File: src/rtl/sr_ctrl_pkg.sv
// Shared types and sizing helpers for the set/reset command stage.
package sr_ctrl_pkg;

   typedef enum logic [1:0] {
      IDLE    = 2'd0,
      ISSUE   = 2'd1,
      HOLDOFF = 2'd2
   } state_t;

   // Width of a counter that must hold 0..n; never narrower than one bit.
   function automatic int cnt_width(input int n);
      return (n < 1) ? 1 : $clog2(n + 1);
   endfunction

endpackage

File: src/rtl/sr_debounce.sv
// One request channel: two-flop synchronizer, stability debounce, and a
// single-cycle registered pulse on each accepted debounced rising edge.
module sr_debounce
   import sr_ctrl_pkg::*;
#(
   parameter int DEBOUNCE_CYCLES = 4
) (
   input  logic clk,
   input  logic rst,
   input  logic raw,
   output logic rise
);

   localparam int W = cnt_width(DEBOUNCE_CYCLES);
   localparam logic [W-1:0] LAST = W'(DEBOUNCE_CYCLES - 1);

   logic         sync1;
   logic         sync2;
   logic         level;
   logic [W-1:0] cnt;

   // The level flips on the DEBOUNCE_CYCLES-th consecutive differing sample.
   always_ff @(posedge clk or posedge rst) begin
      if (rst) begin
         sync1 <= 1'b0;
         sync2 <= 1'b0;
         level <= 1'b0;
         cnt   <= '0;
         rise  <= 1'b0;
      end else begin
         sync1 <= raw;
         sync2 <= sync1;
         rise  <= 1'b0;
         if (sync2 != level) begin
            if (cnt == LAST) begin
               level <= sync2;
               cnt   <= '0;
               rise  <= sync2;
            end else begin
               cnt <= cnt + 1'b1;
            end
         end else begin
            cnt <= '0;
         end
      end
   end

endmodule

File: src/rtl/sr_cmd_ctrl.sv
// Command stage in front of the S/R flip-flop: turns debounced request edges
// into mutually exclusive one-cycle s/r pulses with a holdoff between them.
module sr_cmd_ctrl
   import sr_ctrl_pkg::*;
#(
   parameter int DEBOUNCE_CYCLES = 4,
   parameter int HOLDOFF_CYCLES  = 2,
   parameter int SET_PRIORITY    = 1
) (
   input  logic clk,
   input  logic rst,
   input  logic set_in,
   input  logic clr_in,
   output logic s,
   output logic r,
   output logic busy,
   output logic conflict
);

   localparam int HW = cnt_width(HOLDOFF_CYCLES);
   localparam logic [HW-1:0] H_LAST = HW'((HOLDOFF_CYCLES == 0) ? 0 : HOLDOFF_CYCLES - 1);
   localparam logic SET_PRI = (SET_PRIORITY != 0);

   logic          set_ev;
   logic          clr_ev;
   state_t        state;
   logic [HW-1:0] hcnt;
   logic          pend_set;
   logic          pend_clr;
   logic          eff_set;
   logic          eff_clr;
   logic          pick_set;
   logic          pick_clr;
   logic          both;
   logic          resolve;

   sr_debounce #(.DEBOUNCE_CYCLES(DEBOUNCE_CYCLES)) u_set_db (
      .clk  (clk),
      .rst  (rst),
      .raw  (set_in),
      .rise (set_ev)
   );

   sr_debounce #(.DEBOUNCE_CYCLES(DEBOUNCE_CYCLES)) u_clr_db (
      .clk  (clk),
      .rst  (rst),
      .raw  (clr_in),
      .rise (clr_ev)
   );

   // Pending flags are always clear in IDLE, so one arbiter serves both the
   // fresh-event case and the end-of-holdoff resolution.
   always_comb begin
      eff_set  = pend_set | set_ev;
      eff_clr  = pend_clr | clr_ev;
      both     = eff_set & eff_clr;
      pick_set = eff_set & (~eff_clr | SET_PRI);
      pick_clr = eff_clr & ~pick_set;
      resolve  = 1'b0;
      case (state)
         IDLE:    resolve = 1'b1;
         ISSUE:   resolve = (HOLDOFF_CYCLES == 0);
         HOLDOFF: resolve = (hcnt == H_LAST);
         default: resolve = 1'b1;
      endcase
   end

   always_ff @(posedge clk or posedge rst) begin
      if (rst) begin
         state    <= IDLE;
         hcnt     <= '0;
         pend_set <= 1'b0;
         pend_clr <= 1'b0;
         s        <= 1'b0;
         r        <= 1'b0;
         busy     <= 1'b0;
         conflict <= 1'b0;
      end else begin
         s        <= 1'b0;
         r        <= 1'b0;
         conflict <= 1'b0;
         if (resolve) begin
            pend_set <= 1'b0;
            pend_clr <= 1'b0;
            hcnt     <= '0;
            if (eff_set | eff_clr) begin
               state    <= ISSUE;
               s        <= pick_set;
               r        <= pick_clr;
               conflict <= both;
               busy     <= 1'b1;
            end else begin
               state <= IDLE;
               busy  <= 1'b0;
            end
         end else begin
            state    <= HOLDOFF;
            busy     <= 1'b1;
            pend_set <= eff_set;
            pend_clr <= eff_clr;
            hcnt     <= (state == ISSUE) ? '0 : hcnt + 1'b1;
         end
      end
   end

endmodule

File: config.mk
export PLATFORM = asap7
export DESIGN_NAME = sr_cmd_ctrl
export DESIGN_NICKNAME = d
export VERILOG_FILES = /design/src/rtl/sr_ctrl_pkg.sv /design/src/rtl/sr_debounce.sv /design/src/rtl/sr_cmd_ctrl.sv
export SDC_FILE = /design/constraint.sdc
export NUM_CORES = 1
export LEC_CHECK = 0
export ABC_AREA = 0
export ABC_CLOCK_PERIOD_IN_PS = 305
export BUFFER_PORTS_ARGS = -buffer_cell BUFx2_ASAP7_75t_R
export CAP_MARGIN = 20
export CORE_UTILIZATION = 60
export CORNER = TC
export CTS_CLUSTER_DIAMETER = 5
export CTS_CLUSTER_SIZE = 30
export DETAILED_ROUTE_END_ITERATION = 6
export GPL_ROUTABILITY_DRIVEN = 1
export HOLD_SLACK_MARGIN = 8.0
export PLACE_DENSITY_LB_ADDON = 0.3
export REMOVE_ABC_BUFFERS = 1
export SKIP_LAST_GASP = 1
export SLEW_MARGIN = 25
export SYNTH_ARGS = -nofsm -noshare
export SYNTH_HDL_FRONTEND = slang
export SYNTH_SLANG_ARGS = --single-unit
File: constraint.sdc
# times in ps, capacitances in fF
create_clock -name clk -period 305 [get_ports clk]
set_input_delay 61 -clock clk [delete_from_list [all_inputs] [get_ports clk]]
set_output_delay 61 -clock clk [all_outputs]
set_load 3 [all_outputs]
; Word level (Yosys, flattened, before mapping)
; Index checks and enable logic that the tools add are counted.
[totals]
regBits = 24
inputBits = 4
word_cells = 59
[op_classes]
add_sub_neg = 3
n_eq_ne = 7
muxes = 23
n_bitwise = 6
n_reduce_logical = 2
[ops]
columns = op, n
row1 = 1-bit two-way mux, 15
row2 = 3-bit two-way mux, 4
row3 = 3-bit by 1-bit adder with 3-bit output (second input constant), 2
row4 = 3-bit by 2-bit equality test with 1-bit output (second input constant), 2
row5 = 2-bit two-way mux, 3
row6 = 2-bit by 1-bit equality test with 1-bit output (second input constant), 2
row7 = 2-bit AND reduction, 2
row8 = 1-bit OR, 3
row9 = 2-bit by 1-bit adder with 2-bit output (second input constant), 1
row10 = 1-bit AND, 2
row11 = 2-bit equality test (second input constant), 1
row12 = 1-bit inequality test, 2
row13 = 1-bit one-hot mux with 2 select lines, 1
row14 = 1-bit NOT, 1

; Depth between registers and ports, before layout
; Gate-level depths: netlist of the first run.
[logic_depth]
depth_word = 5
mapped_depth = 3
ltp_nobuf = 3

; Hierarchy
; From an unflattened synthesis of the first run, not the netlist that was laid out.
[hier_totals]
hier_cells = 86
hier_area_um2 = 14.390
[modules_own_cells]
columns = module, n_inst, cells_per_inst, area_per_inst_um2, seq_area_each_um2
row1 = sr_debounce, 2, 23, 4.024, 2.654
row2 = sr_cmd_ctrl, 1, 40, 6.342, 3.791

; Worst setup path after synthesis of the first run
; No wires, ideal clock.
[synth_path]
path_kind = reg2reg
from = register state[0]
to = register r
setup_ps = 22.2
arrival_ps = 153.9
required_ps = 282.8
slack_ps = 128.9
stages_incl_launch_ff = 4
synth_period_minus_slack_ps = 176.1
path_cell_list = DFFASRHQNx1 INVx1 AO211x2 AND5x2
[synth_via]
elab_chain_len = 3
[synth_lines]
columns = item, line_no
row1 = "start, declared", sr_cmd_ctrl.sv:26  ; state_t state;
row2 = "start signal, assigned", sr_cmd_ctrl.sv:70  ; state <= IDLE;
row3 = "start signal, assigned", sr_cmd_ctrl.sv:87  ; state <= ISSUE;
row4 = "start signal, assigned", sr_cmd_ctrl.sv:93  ; state <= IDLE;
row5 = 2-bit equality test or 2-bit by 1-bit equality test with 1-bit output (tied branches), sr_cmd_ctrl.sv:60  ; case (state)
row6 = 1-bit one-hot mux with 2 select lines *, sr_cmd_ctrl.sv:60
row7 = 1-bit two-way mux *, sr_cmd_ctrl.sv:82  ; if (resolve) begin
row8 = "end signal, assigned", sr_cmd_ctrl.sv:89  ; r <= pick_clr;
row9 = "end, declared", sr_cmd_ctrl.sv:15  ; output logic r,
; Mark *: on every way between the ends. The rest lies on a longest branch, timed or not.
; A chain may end at the register's enable or synchronous reset.

; Worst setup path in the final report of the first run
[layout_path]
from = register s
to = output s
[layout_lines]
columns = item, line_no
row1 = "start, declared", sr_cmd_ctrl.sv:14  ; output logic s,
row2 = "start signal, assigned", sr_cmd_ctrl.sv:88  ; s <= pick_set;
; No word-level cell between the ends.

==> results of run 1 <==
[synth_stat cells, types with 2 or more instances]
cell type / n
INVx1: 14
DFFASRHQNx1: 24
AND2x2: 6
OA211x2: 4
AND3x1: 4
NAND2x1: 6
AOI21x1: 2
AND4x1: 3
XOR2x2: 4
OA21x2: 2
NOR2x1: 2
[routing by layer]
metal  track usage  wire [um]  up-vias
M7               0          0        -
M6               0          0        0
M5          0.0176          3        0
M4          0.0229         16        5
M3           0.102         82       34
M2           0.103         56      403
M1               -          -      287
[layout make-up]
| type | count | area, um^2 |
|---|---|---|
| clock buffers | 3 | 0.219 |
| fillers | 99 | 5.07 |
| inverters | 15 | 0.671 |
| multi-input cells | 36 | 4.05 |
| flip-flops and latches | 24 | 9.10 |
| well taps | 34 | 0.991 |
| tie cells | 24 | 1.05 |
| repair buffers | 9 | 0.656 |
[critical path, delay by kind of cell, from the launching register on]
| kind | cells | cell delay, ps |
|---|---|---|
| flops | 1 | 62 |
| buf+inv | 2 | 34 |
[through the flow]
stage / cells / instance area, um^2
after floorplan: 99 / 14.9
after detailed placement: 140 / 16.4
after global placement: 140 / 16.4
after global routing: 145 / 16.7
after CTS: 144 / 16.7
final: 145 / 16.7
[cells by family (layout without fill, tap and decap cells)]
kind of cell,Yosys count,after routing,share of synthesized area
other cells,1,24,0.00315
xor+xnor,4,4,0.0463
buf+inv,15,27,0.0484
simple gates,23,23,0.164
flops,24,24,0.656
compound gates,9,9,0.0820
[worst paths after layout]
check	startpoint	endpoint	slack, ps	cells past startpoint
setup / recovery	s	s	101	2
hold / removal	set_in	u_set_db.sync1	24	2
setup reg to reg	state[0]	r	120	3
hold reg to reg	u_set_db.sync1	u_set_db.sync2	45	1
max in group asynchronous	rst	u_clr_db.cnt[2]	216	2
min in group asynchronous	rst	hcnt[1]	54	2
[flip-flops by register name, indices dropped and copies added (netlist names), 2 cells and up]
signal and count:
u_clr_db.cnt 3, u_set_db.cnt 3, hcnt 2, state 2
[power breakdown]
part | switching, mW | leakage (nW) | internal [mW]
Sequential | 0.0183 | 3.75 | 0.0929
Clock | 0.0246 | 0.205 | 0.0103
Combinational | 0.0305 | 5.42 | 0.0373
==> flow_metrics.env, run 1 <==
export IMPL_status="finished, final reports clean"
export IMPL_tightestPinTransition_ps=188
export IMPL_pre_cts_slack_ps=123
export IMPL_synth_distinct_cells=16
export IMPL_ctsHoldBuffers=1
export IMPL_netlist_top_cells_area="DFFASRHQNx1 (66%), XOR2x2 (4.6%), INVx1 (4.4%), AND2x2 (3.8%), NAND2x1 (3.8%)"
export IMPL_clock_latency_ps=47
export IMPL_cts_root_buf="BUFx2"
export IMPL_cts_tree="done"
export IMPL_ys_warn_count=1
export IMPL_grt_pass1_vias=665
export IMPL_ant_nets=0
export IMPL_setup_violations=0
export IMPL_vias_per_cell=5.03
export IMPL_max_slew_margin_rel=0.413
export IMPL_grt_usage=0.0498
export IMPL_critPathKind="reg2out"
export IMPL_async_reset_ff_frac=1.00
export IMPL_drc=0
export IMPL_grt_setup_unrepaired="no"
export IMPL_finalPower_mw=0.214
export IMPL_postCtsSetupBuffers=0
export IMPL_routed_wl_um=159
export IMPL_hold_viol=0
export IMPL_coreArea_um2=21.8
export IMPL_mostFrequentLayoutCells="DFFASRHQNx1 (24), TIEHIx1 (24), INVx1 (14), BUFx2 (12)"
export IMPL_cts_sinks=24
export IMPL_firstDrtPassIters=2
export IMPL_dieHeight_um=6.81
export IMPL_grt_ovfl_total=0
export IMPL_critical_path_max_fanout=1
export IMPL_ys_ff_latch=24
export IMPL_cts_htree_levels=1
export IMPL_gp_congestion=0.481
export IMPL_max_stage_delay_ps=62
export IMPL_first_iter_violations=23
export IMPL_drv_slew=0
export IMPL_cts_buffers=3
export IMPL_ys_seq_area_frac=0.656
export IMPL_cts_buffer_depth=2
export IMPL_fin_crit_ps=204
export IMPL_dieArea_um2=46.3
export IMPL_worstSetupEndpointType="primary output"
export IMPL_cts_clk_slew_worst_paths_ps=36
export IMPL_finalNetCount=117
export IMPL_holdCritPathClass="in2reg"
export IMPL_die_w_um=6.81
export IMPL_period_share=0.669
export IMPL_cts_resized=0
export IMPL_final_core_util=0.767
export IMPL_dp_hpwl_um=124
export IMPL_cpMaxStageDelayCell="DFFASRHQNx1"
export IMPL_ys_flop_type="DFFASRHQNx1"
export IMPL_io_buffers=7
export IMPL_area_delta_synth_final_pct=20.7
export IMPL_postSynthAreaPerCell_um2=0.182
export IMPL_grt_max_degree=25
export IMPL_synth_area_leader_cell="DFFASRHQNx1"
export IMPL_holdWs_ps=24.5
export IMPL_crit_required_ps=244
export IMPL_drive_above_1_share=0.279
export IMPL_synthCells=76
export IMPL_drv_cap=0
export IMPL_syn_area_um2=13.9
export IMPL_grt_pass1_wl_um=280
export IMPL_worstPathArrival_ps=143
export IMPL_fmax_mhz=4900
export IMPL_cp_cell_sequence="INVx1 -> BUFx2"
export IMPL_tns_ps=0
export IMPL_wl_per_cell_um=1.10
export IMPL_peakVddDrop_mv=5.45
export IMPL_num_antenna_cells=0
export IMPL_rows=17
export IMPL_p_leak_nw=9.37
export IMPL_yosysTopAreaCellShare=0.656
export IMPL_power_density_nw_per_um2=12800
export IMPL_vias=729
export IMPL_fin_skew_ps=4.62
export IMPL_start_util=0.636
export IMPL_io_pins=8
export IMPL_start_kind="register"
export IMPL_setup_slack_ps=101
(Power assumes the default switching activity.)
==> run 2, diff against run 1 <==
--- a/config.mk
+++ b/config.mk
@@ -6,10 +6,10 @@
 export NUM_CORES = 1
 export LEC_CHECK = 0
 export ABC_AREA = 0
-export ABC_CLOCK_PERIOD_IN_PS = 305
+export ABC_CLOCK_PERIOD_IN_PS = 190
 export BUFFER_PORTS_ARGS = -buffer_cell BUFx2_ASAP7_75t_R
 export CAP_MARGIN = 20
-export CORE_UTILIZATION = 60
+export CORE_UTILIZATION = 57
 export CORNER = TC
 export CTS_CLUSTER_DIAMETER = 5
 export CTS_CLUSTER_SIZE = 30
==> constraint.sdc (replaced) <==
# times in ps, capacitances in fF
create_clock -name clk -period 190 [get_ports clk]
set_input_delay 38 -clock clk [delete_from_list [all_inputs] [get_ports clk]]
set_output_delay 38 -clock clk [all_outputs]
set_load 3 [all_outputs]
==> run 2 against run 1 <==
  * Register-to-register slack got worse by 110 ps
  * Sequential power rose by 60%
  * Clock power is 62% higher
  * Core utilization down 0.66 points
  * Critical path depth rose by 1
  * Sequential share of layout area down 0.75 points
  * Non-clock buffer count grew 3
  * Cell area up 1.4%
  * Setup slack lost 95 ps
  * First-iteration DRC count rose by 22%
  * Hold slack lost 13 ps
  * Global-route usage is 0.26 points lower
  * Largest cell class unchanged
==> flow_metrics.env, run 2 (synthesis gave the netlist of run 1 again) <==
export IMPL_cp_cell_sequence="INVx1 -> AO211x2 -> AND5x2"
export IMPL_cts_buffer_depth=2
export IMPL_critPathKind="reg2reg"
export IMPL_p_comb_frac=0.318
export IMPL_crit_required_ps=225
export IMPL_holdCritPathClass="in2async"
export IMPL_dieArea_um2=48.1
export IMPL_vias=741
export IMPL_cpMaxStageDelayCell="DFFASRHQNx1"
export IMPL_grt_pass1_vias=708
export IMPL_clkPwrFrac=0.164
export IMPL_critical_path_startpoint="state[0]"
export IMPL_ant_nets=0
export IMPL_max_slew_margin_rel=0.789
export IMPL_worstPathArrival_ps=219
export IMPL_fin_crit_ps=184
export IMPL_dp_hpwl_um=128
export IMPL_holdWs_ps=11.1
export IMPL_p_int_mw=0.227
export IMPL_routed_wl_um=163
export IMPL_fmax_mhz=5440
export IMPL_power_density_nw_per_um2=20300
export IMPL_p_leak_nw=9.61
export IMPL_clock_latency_ps=48
export IMPL_first_iter_violations=28
export IMPL_reg_largest_list="u_clr_db.cnt x3, u_set_db.cnt x3"
export IMPL_rows=17
export IMPL_wl_per_cell_um=1.10
export IMPL_grt_pass1_wl_um=281
export IMPL_fin_skew_ps=4.59
export IMPL_gp_congestion=0.482
export IMPL_num_antenna_cells=0
export IMPL_worstSetupEndpointType="register"
export IMPL_cts_tree="done"
export IMPL_cts_htree_levels=1
export IMPL_firstDrtPassIters=2
export IMPL_start_util=0.622
export IMPL_dieHeight_um=6.93
export IMPL_tightestPinTransition_ps=67.4
export IMPL_drc=0
export IMPL_area_delta_synth_final_pct=22.4
export IMPL_timing_rr_start="state[0]"
export IMPL_grt_usage=0.0473
export IMPL_cts_sinks=24
export IMPL_grt_ovfl_total=0
export IMPL_grt_max_degree=25
export IMPL_peakVddDrop_mv=7.08
export IMPL_mostFrequentLayoutCells="DFFASRHQNx1 (24), TIEHIx1 (24), INVx1 (14), BUFx2 (14)"
export IMPL_start_kind="register"
export IMPL_cts_root_buf="BUFx2"
export IMPL_finalNetCount=120
export IMPL_critical_path_max_fanout=5
export IMPL_fillers=99
export IMPL_vias_per_cell=5.01
export IMPL_cts_clk_slew_worst_paths_ps=36
export IMPL_die_w_um=6.93
export IMPL_tns_ps=0
export IMPL_max_stage_delay_ps=70
export IMPL_seq_power_share=0.518
export IMPL_coreArea_um2=22.3
export IMPL_status="finished, final reports clean"
export IMPL_io_buffers=7
export IMPL_setup_violations=0
export IMPL_io_pins=8
export IMPL_drv_slew=0
export IMPL_power_switching_mw=0.117
export IMPL_hold_viol=0
export IMPL_grt_setup_unrepaired="no"
export IMPL_cts_buffers=3
export IMPL_drv_cap=0
export IMPL_drive_above_1_share=0.298
export IMPL_swShare=0.341
export IMPL_period_share=0.967
## run 2: repair_timing
action                                 4_1_cts  5_1_grt
hold buffers                                 4        0
gates resized for setup                      0        0
endpoints found under the hold margin        2        0
setup buffers                                0        0
## run 2: worst max-delay path, delay by kind of cell (launching register included)
family,cells,cell delay (ps)
AND/OR/NAND/NOR,1,40
AO/OA/AOI/OAI,1,37
buffers and inverters,1,23
flip-flops,1,70
## run 2: metal layers
metal  vias up  track usage  routed length [um]
M5           0       0.0236                   5
M7           -            0                   0
M2         403       0.0958                  60
M4          10       0.0180                  14
M1         293            -                   -
M3          35       0.0949                  84
M6           0            0                   0
## run 2: layout make-up
class                      count  area, um^2  area share
tap                           34       0.991      0.0584
multi-input combinational     36        4.05       0.239
inverter                      15       0.671      0.0395
sequential                    24        9.10       0.536
timing repair buffer          12       0.889      0.0524
clock buffer                   3       0.219      0.0129
tie                           24        1.05      0.0619
## run 2: stage by stage
| stage | power (mW) | util | setup WS [ps] | cell area (um^2) | cells |
|---|---|---|---|---|---|
| 2_1_floorplan | 0.275 | - | 13.9 | 14.9 | 99 |
| 3_3_place_gp | 0.287 | 0.738 | 12.1 | 16.5 | 141 |
| 3_5_place_dp | 0.290 | 0.738 | 6.73 | 16.5 | 141 |
| 4_1_cts | 0.345 | 0.761 | 5.39 | 17.0 | 148 |
| 5_1_grt | 0.356 | 0.761 | 0.304 | 17.0 | 148 |
| 6_report | 0.344 | 0.761 | 6.26 | 17.0 | 148 |
## run 2: worst paths after layout
kind                                  endpoint  slack (ps)  cells past startpoint
worst max-delay path                         r           6                      3
worst min-delay path                  state[1]          11                      3
worst max register to register               r           6                      3
worst min register to register  u_clr_db.sync2          45                      1
max in group asynchronous                 busy         154                      3
min in group clk                u_set_db.sync1          18                      3
## run 2: power groups by stage
| stage | Clock (mW) | Sequential (mW) | Combinational, mW |
|---|---|---|---|
| global route | 0.0610 | 0.180 | 0.115 |
| floorplan | 0 | 0.179 | 0.0961 |
| detailed placement | 0 | 0.182 | 0.107 |
| finish | 0.0565 | 0.178 | 0.109 |
| CTS | 0.0571 | 0.178 | 0.109 |
| global placement | 0 | 0.181 | 0.106 |
==> run 3, diff against run 2 <==
--- a/config.mk
+++ b/config.mk
@@ -7,13 +7,13 @@
 export LEC_CHECK = 0
 export ABC_AREA = 0
 export ABC_CLOCK_PERIOD_IN_PS = 190
-export BUFFER_PORTS_ARGS = -buffer_cell BUFx2_ASAP7_75t_R
 export CAP_MARGIN = 20
-export CORE_UTILIZATION = 57
+export CORE_UTILIZATION = 60
 export CORNER = TC
 export CTS_CLUSTER_DIAMETER = 5
 export CTS_CLUSTER_SIZE = 30
 export DETAILED_ROUTE_END_ITERATION = 6
+export DONT_BUFFER_PORTS = 1
 export GPL_ROUTABILITY_DRIVEN = 1
 export HOLD_SLACK_MARGIN = 8.0
 export PLACE_DENSITY_LB_ADDON = 0.3
==> run 3 against run 2 <==
  * Register-to-register slack hardly changed
  * Die area is 3.6% lower
  * Cell area is 0.69% lower
  * Maximum frequency grew 0.43%
  * Critical path type unchanged
  * Critical endpoint unchanged
  * Largest cell class unchanged
==> flow_metrics.env, run 3 (synthesis gave the netlist of run 1 again) <==
export IMPL_use_m2=0.105
export IMPL_tns_ps=0
export IMPL_clock_latency_ps=48
export IMPL_setup_violations=0
export IMPL_reg_largest_list="u_clr_db.cnt x3, u_set_db.cnt x3"
export IMPL_pre_cts_slack_ps=8.68
export IMPL_grt_usage=0.0463
export IMPL_cts_root_buf="BUFx2"
export IMPL_critical_path_max_fanout=5
export IMPL_fmax_mhz=5470
export IMPL_hold_viol=0
export IMPL_holdCritPathClass="in2async"
export IMPL_grt_setup_unrepaired="no"
export IMPL_num_antenna_cells=0
export IMPL_tightestPinTransition_ps=67.2
export IMPL_crit_required_ps=225
export IMPL_first_iter_violations=17
export IMPL_grt_pass1_wl_um=260
export IMPL_p_leak_nw=9.36
export IMPL_worstPathArrival_ps=218
export IMPL_use_m4=0.0191
export IMPL_firstDrtPassIters=3
export IMPL_coreArea_um2=21.8
export IMPL_routed_wl_um=146
export IMPL_period_share=0.963
export IMPL_setup_slack_ps=7.04
export IMPL_io_buffers=0
export IMPL_max_slew_margin_rel=0.790
export IMPL_m4WireLength_um=14
export IMPL_cts_tree="done"
export IMPL_drv_slew=0
export IMPL_fin_skew_ps=4.38
export IMPL_io_pins=8
export IMPL_dp_hpwl_um=112
export IMPL_drive_above_1_share=0.279
export IMPL_worstSetupEndpointType="register"
export IMPL_cp_cell_sequence="INVx1 -> AO211x2 -> AND5x2"
export IMPL_cts_buffer_depth=2
export IMPL_finalNetCount=116
export IMPL_power_density_nw_per_um2=21300
export IMPL_start_util=0.636
export IMPL_design_area_um2=16.9
export IMPL_grt_busiest_layer="M2"
export IMPL_grt_pass1_vias=633
export IMPL_m3_usage=0.0858
export IMPL_start_kind="register"
export IMPL_drv_cap=0
export IMPL_max_stage_delay_ps=70
export IMPL_wl_m2_um=58
export IMPL_dieHeight_um=6.81
export IMPL_status="finished, final reports clean"
export IMPL_area_delta_synth_final_pct=21.6
export IMPL_vias=705
export IMPL_drc=0
export IMPL_cts_buffers=3
export IMPL_fin_crit_ps=183
export IMPL_cts_sinks=24
export IMPL_post_dp_cell_area_um2=16.0
export IMPL_fin_cells=145
export IMPL_die_w_um=6.81
export IMPL_grt_max_degree=25
export IMPL_holdWs_ps=11.1
export IMPL_vias_per_cell=4.86
export IMPL_postCtsSetupBuffers=0
export IMPL_dieArea_um2=46.3
export IMPL_grt_ovfl_total=0
export IMPL_rows=17
export IMPL_cts_clk_slew_worst_paths_ps=37
export IMPL_dr_wl_m3_um=68
export IMPL_ant_nets=0
export IMPL_cts_htree_levels=1
export IMPL_cpMaxStageDelayCell="DFFASRHQNx1"
export IMPL_peakVddDrop_mv=9.03
export IMPL_gp_congestion=0.488
export IMPL_mostFrequentLayoutCells="DFFASRHQNx1 (24), TIEHIx1 (24), INVx1 (14), BUFx2 (10)"
export IMPL_wl_per_cell_um=1.01
export IMPL_fillers=107
export IMPL_dp_cells=134
export IMPL_critPathKind="reg2reg"
## run 3: cell count changes in the layout (fill, tap and decap cells not counted)
cell	change
BUFx2	-4
BUFx8	+1
## run 3: worst paths after layout
kind	start	cells after the start	slack, ps	endpoint
min	rst	3	11	u_set_db.sync1
max reg2reg	state[0]	3	7	r
max	state[0]	3	7	r
min in group clk	set_in	3	17	u_set_db.sync1
max in group asynchronous	rst	3	154	u_clr_db.rise
min reg2reg	u_clr_db.sync1	1	44	u_clr_db.sync2
## run 3: layout make-up
type,count,area (um^2),share of cell area
inverters,15,0.671,0.0398
flip-flops and latches,24,9.10,0.540
multi-input cells,36,4.05,0.240
tie cells,24,1.05,0.0623
well taps,34,0.991,0.0588
clock buffers,4,0.394,0.0234
repair buffers,8,0.598,0.0355
## run 3: timing repair
item                      CTS  global route
hold endpoints to repair   26             0
gates resized for setup     0             0
hold buffers                7             0
## run 3: metrics by stage
stage,utilization,power [mW]
after floorplan,-,0.275
after global placement,0.731,0.283
after detailed placement,0.731,0.285
final,0.773,0.358
after CTS,0.773,0.360
after global routing,0.773,0.371
## run 3: power by group
part           switching, mW  internal [mW]  total [mW]  leakage [nW]
sequential            0.0286          0.149       0.178          3.75
combinational         0.0469         0.0586       0.106          5.16
clock                 0.0410         0.0340      0.0750         0.443
total                  0.117          0.242       0.358          9.36
## run 3: metal layers
metal,vias to the layer above,share of wire
M7,-,0
M5,0,0.027
M4,5,0.096
M1,286,-
M2,383,0.40
M6,0,0
M3,31,0.47
## run 3: worst max-delay path, delay by kind of cell, from the launching register on
family                 cells  cell delay, ps
AO/OA/AOI/OAI              1              36
buffers and inverters      1              23
flip-flops                 1              70
AND/OR/NAND/NOR            1              40
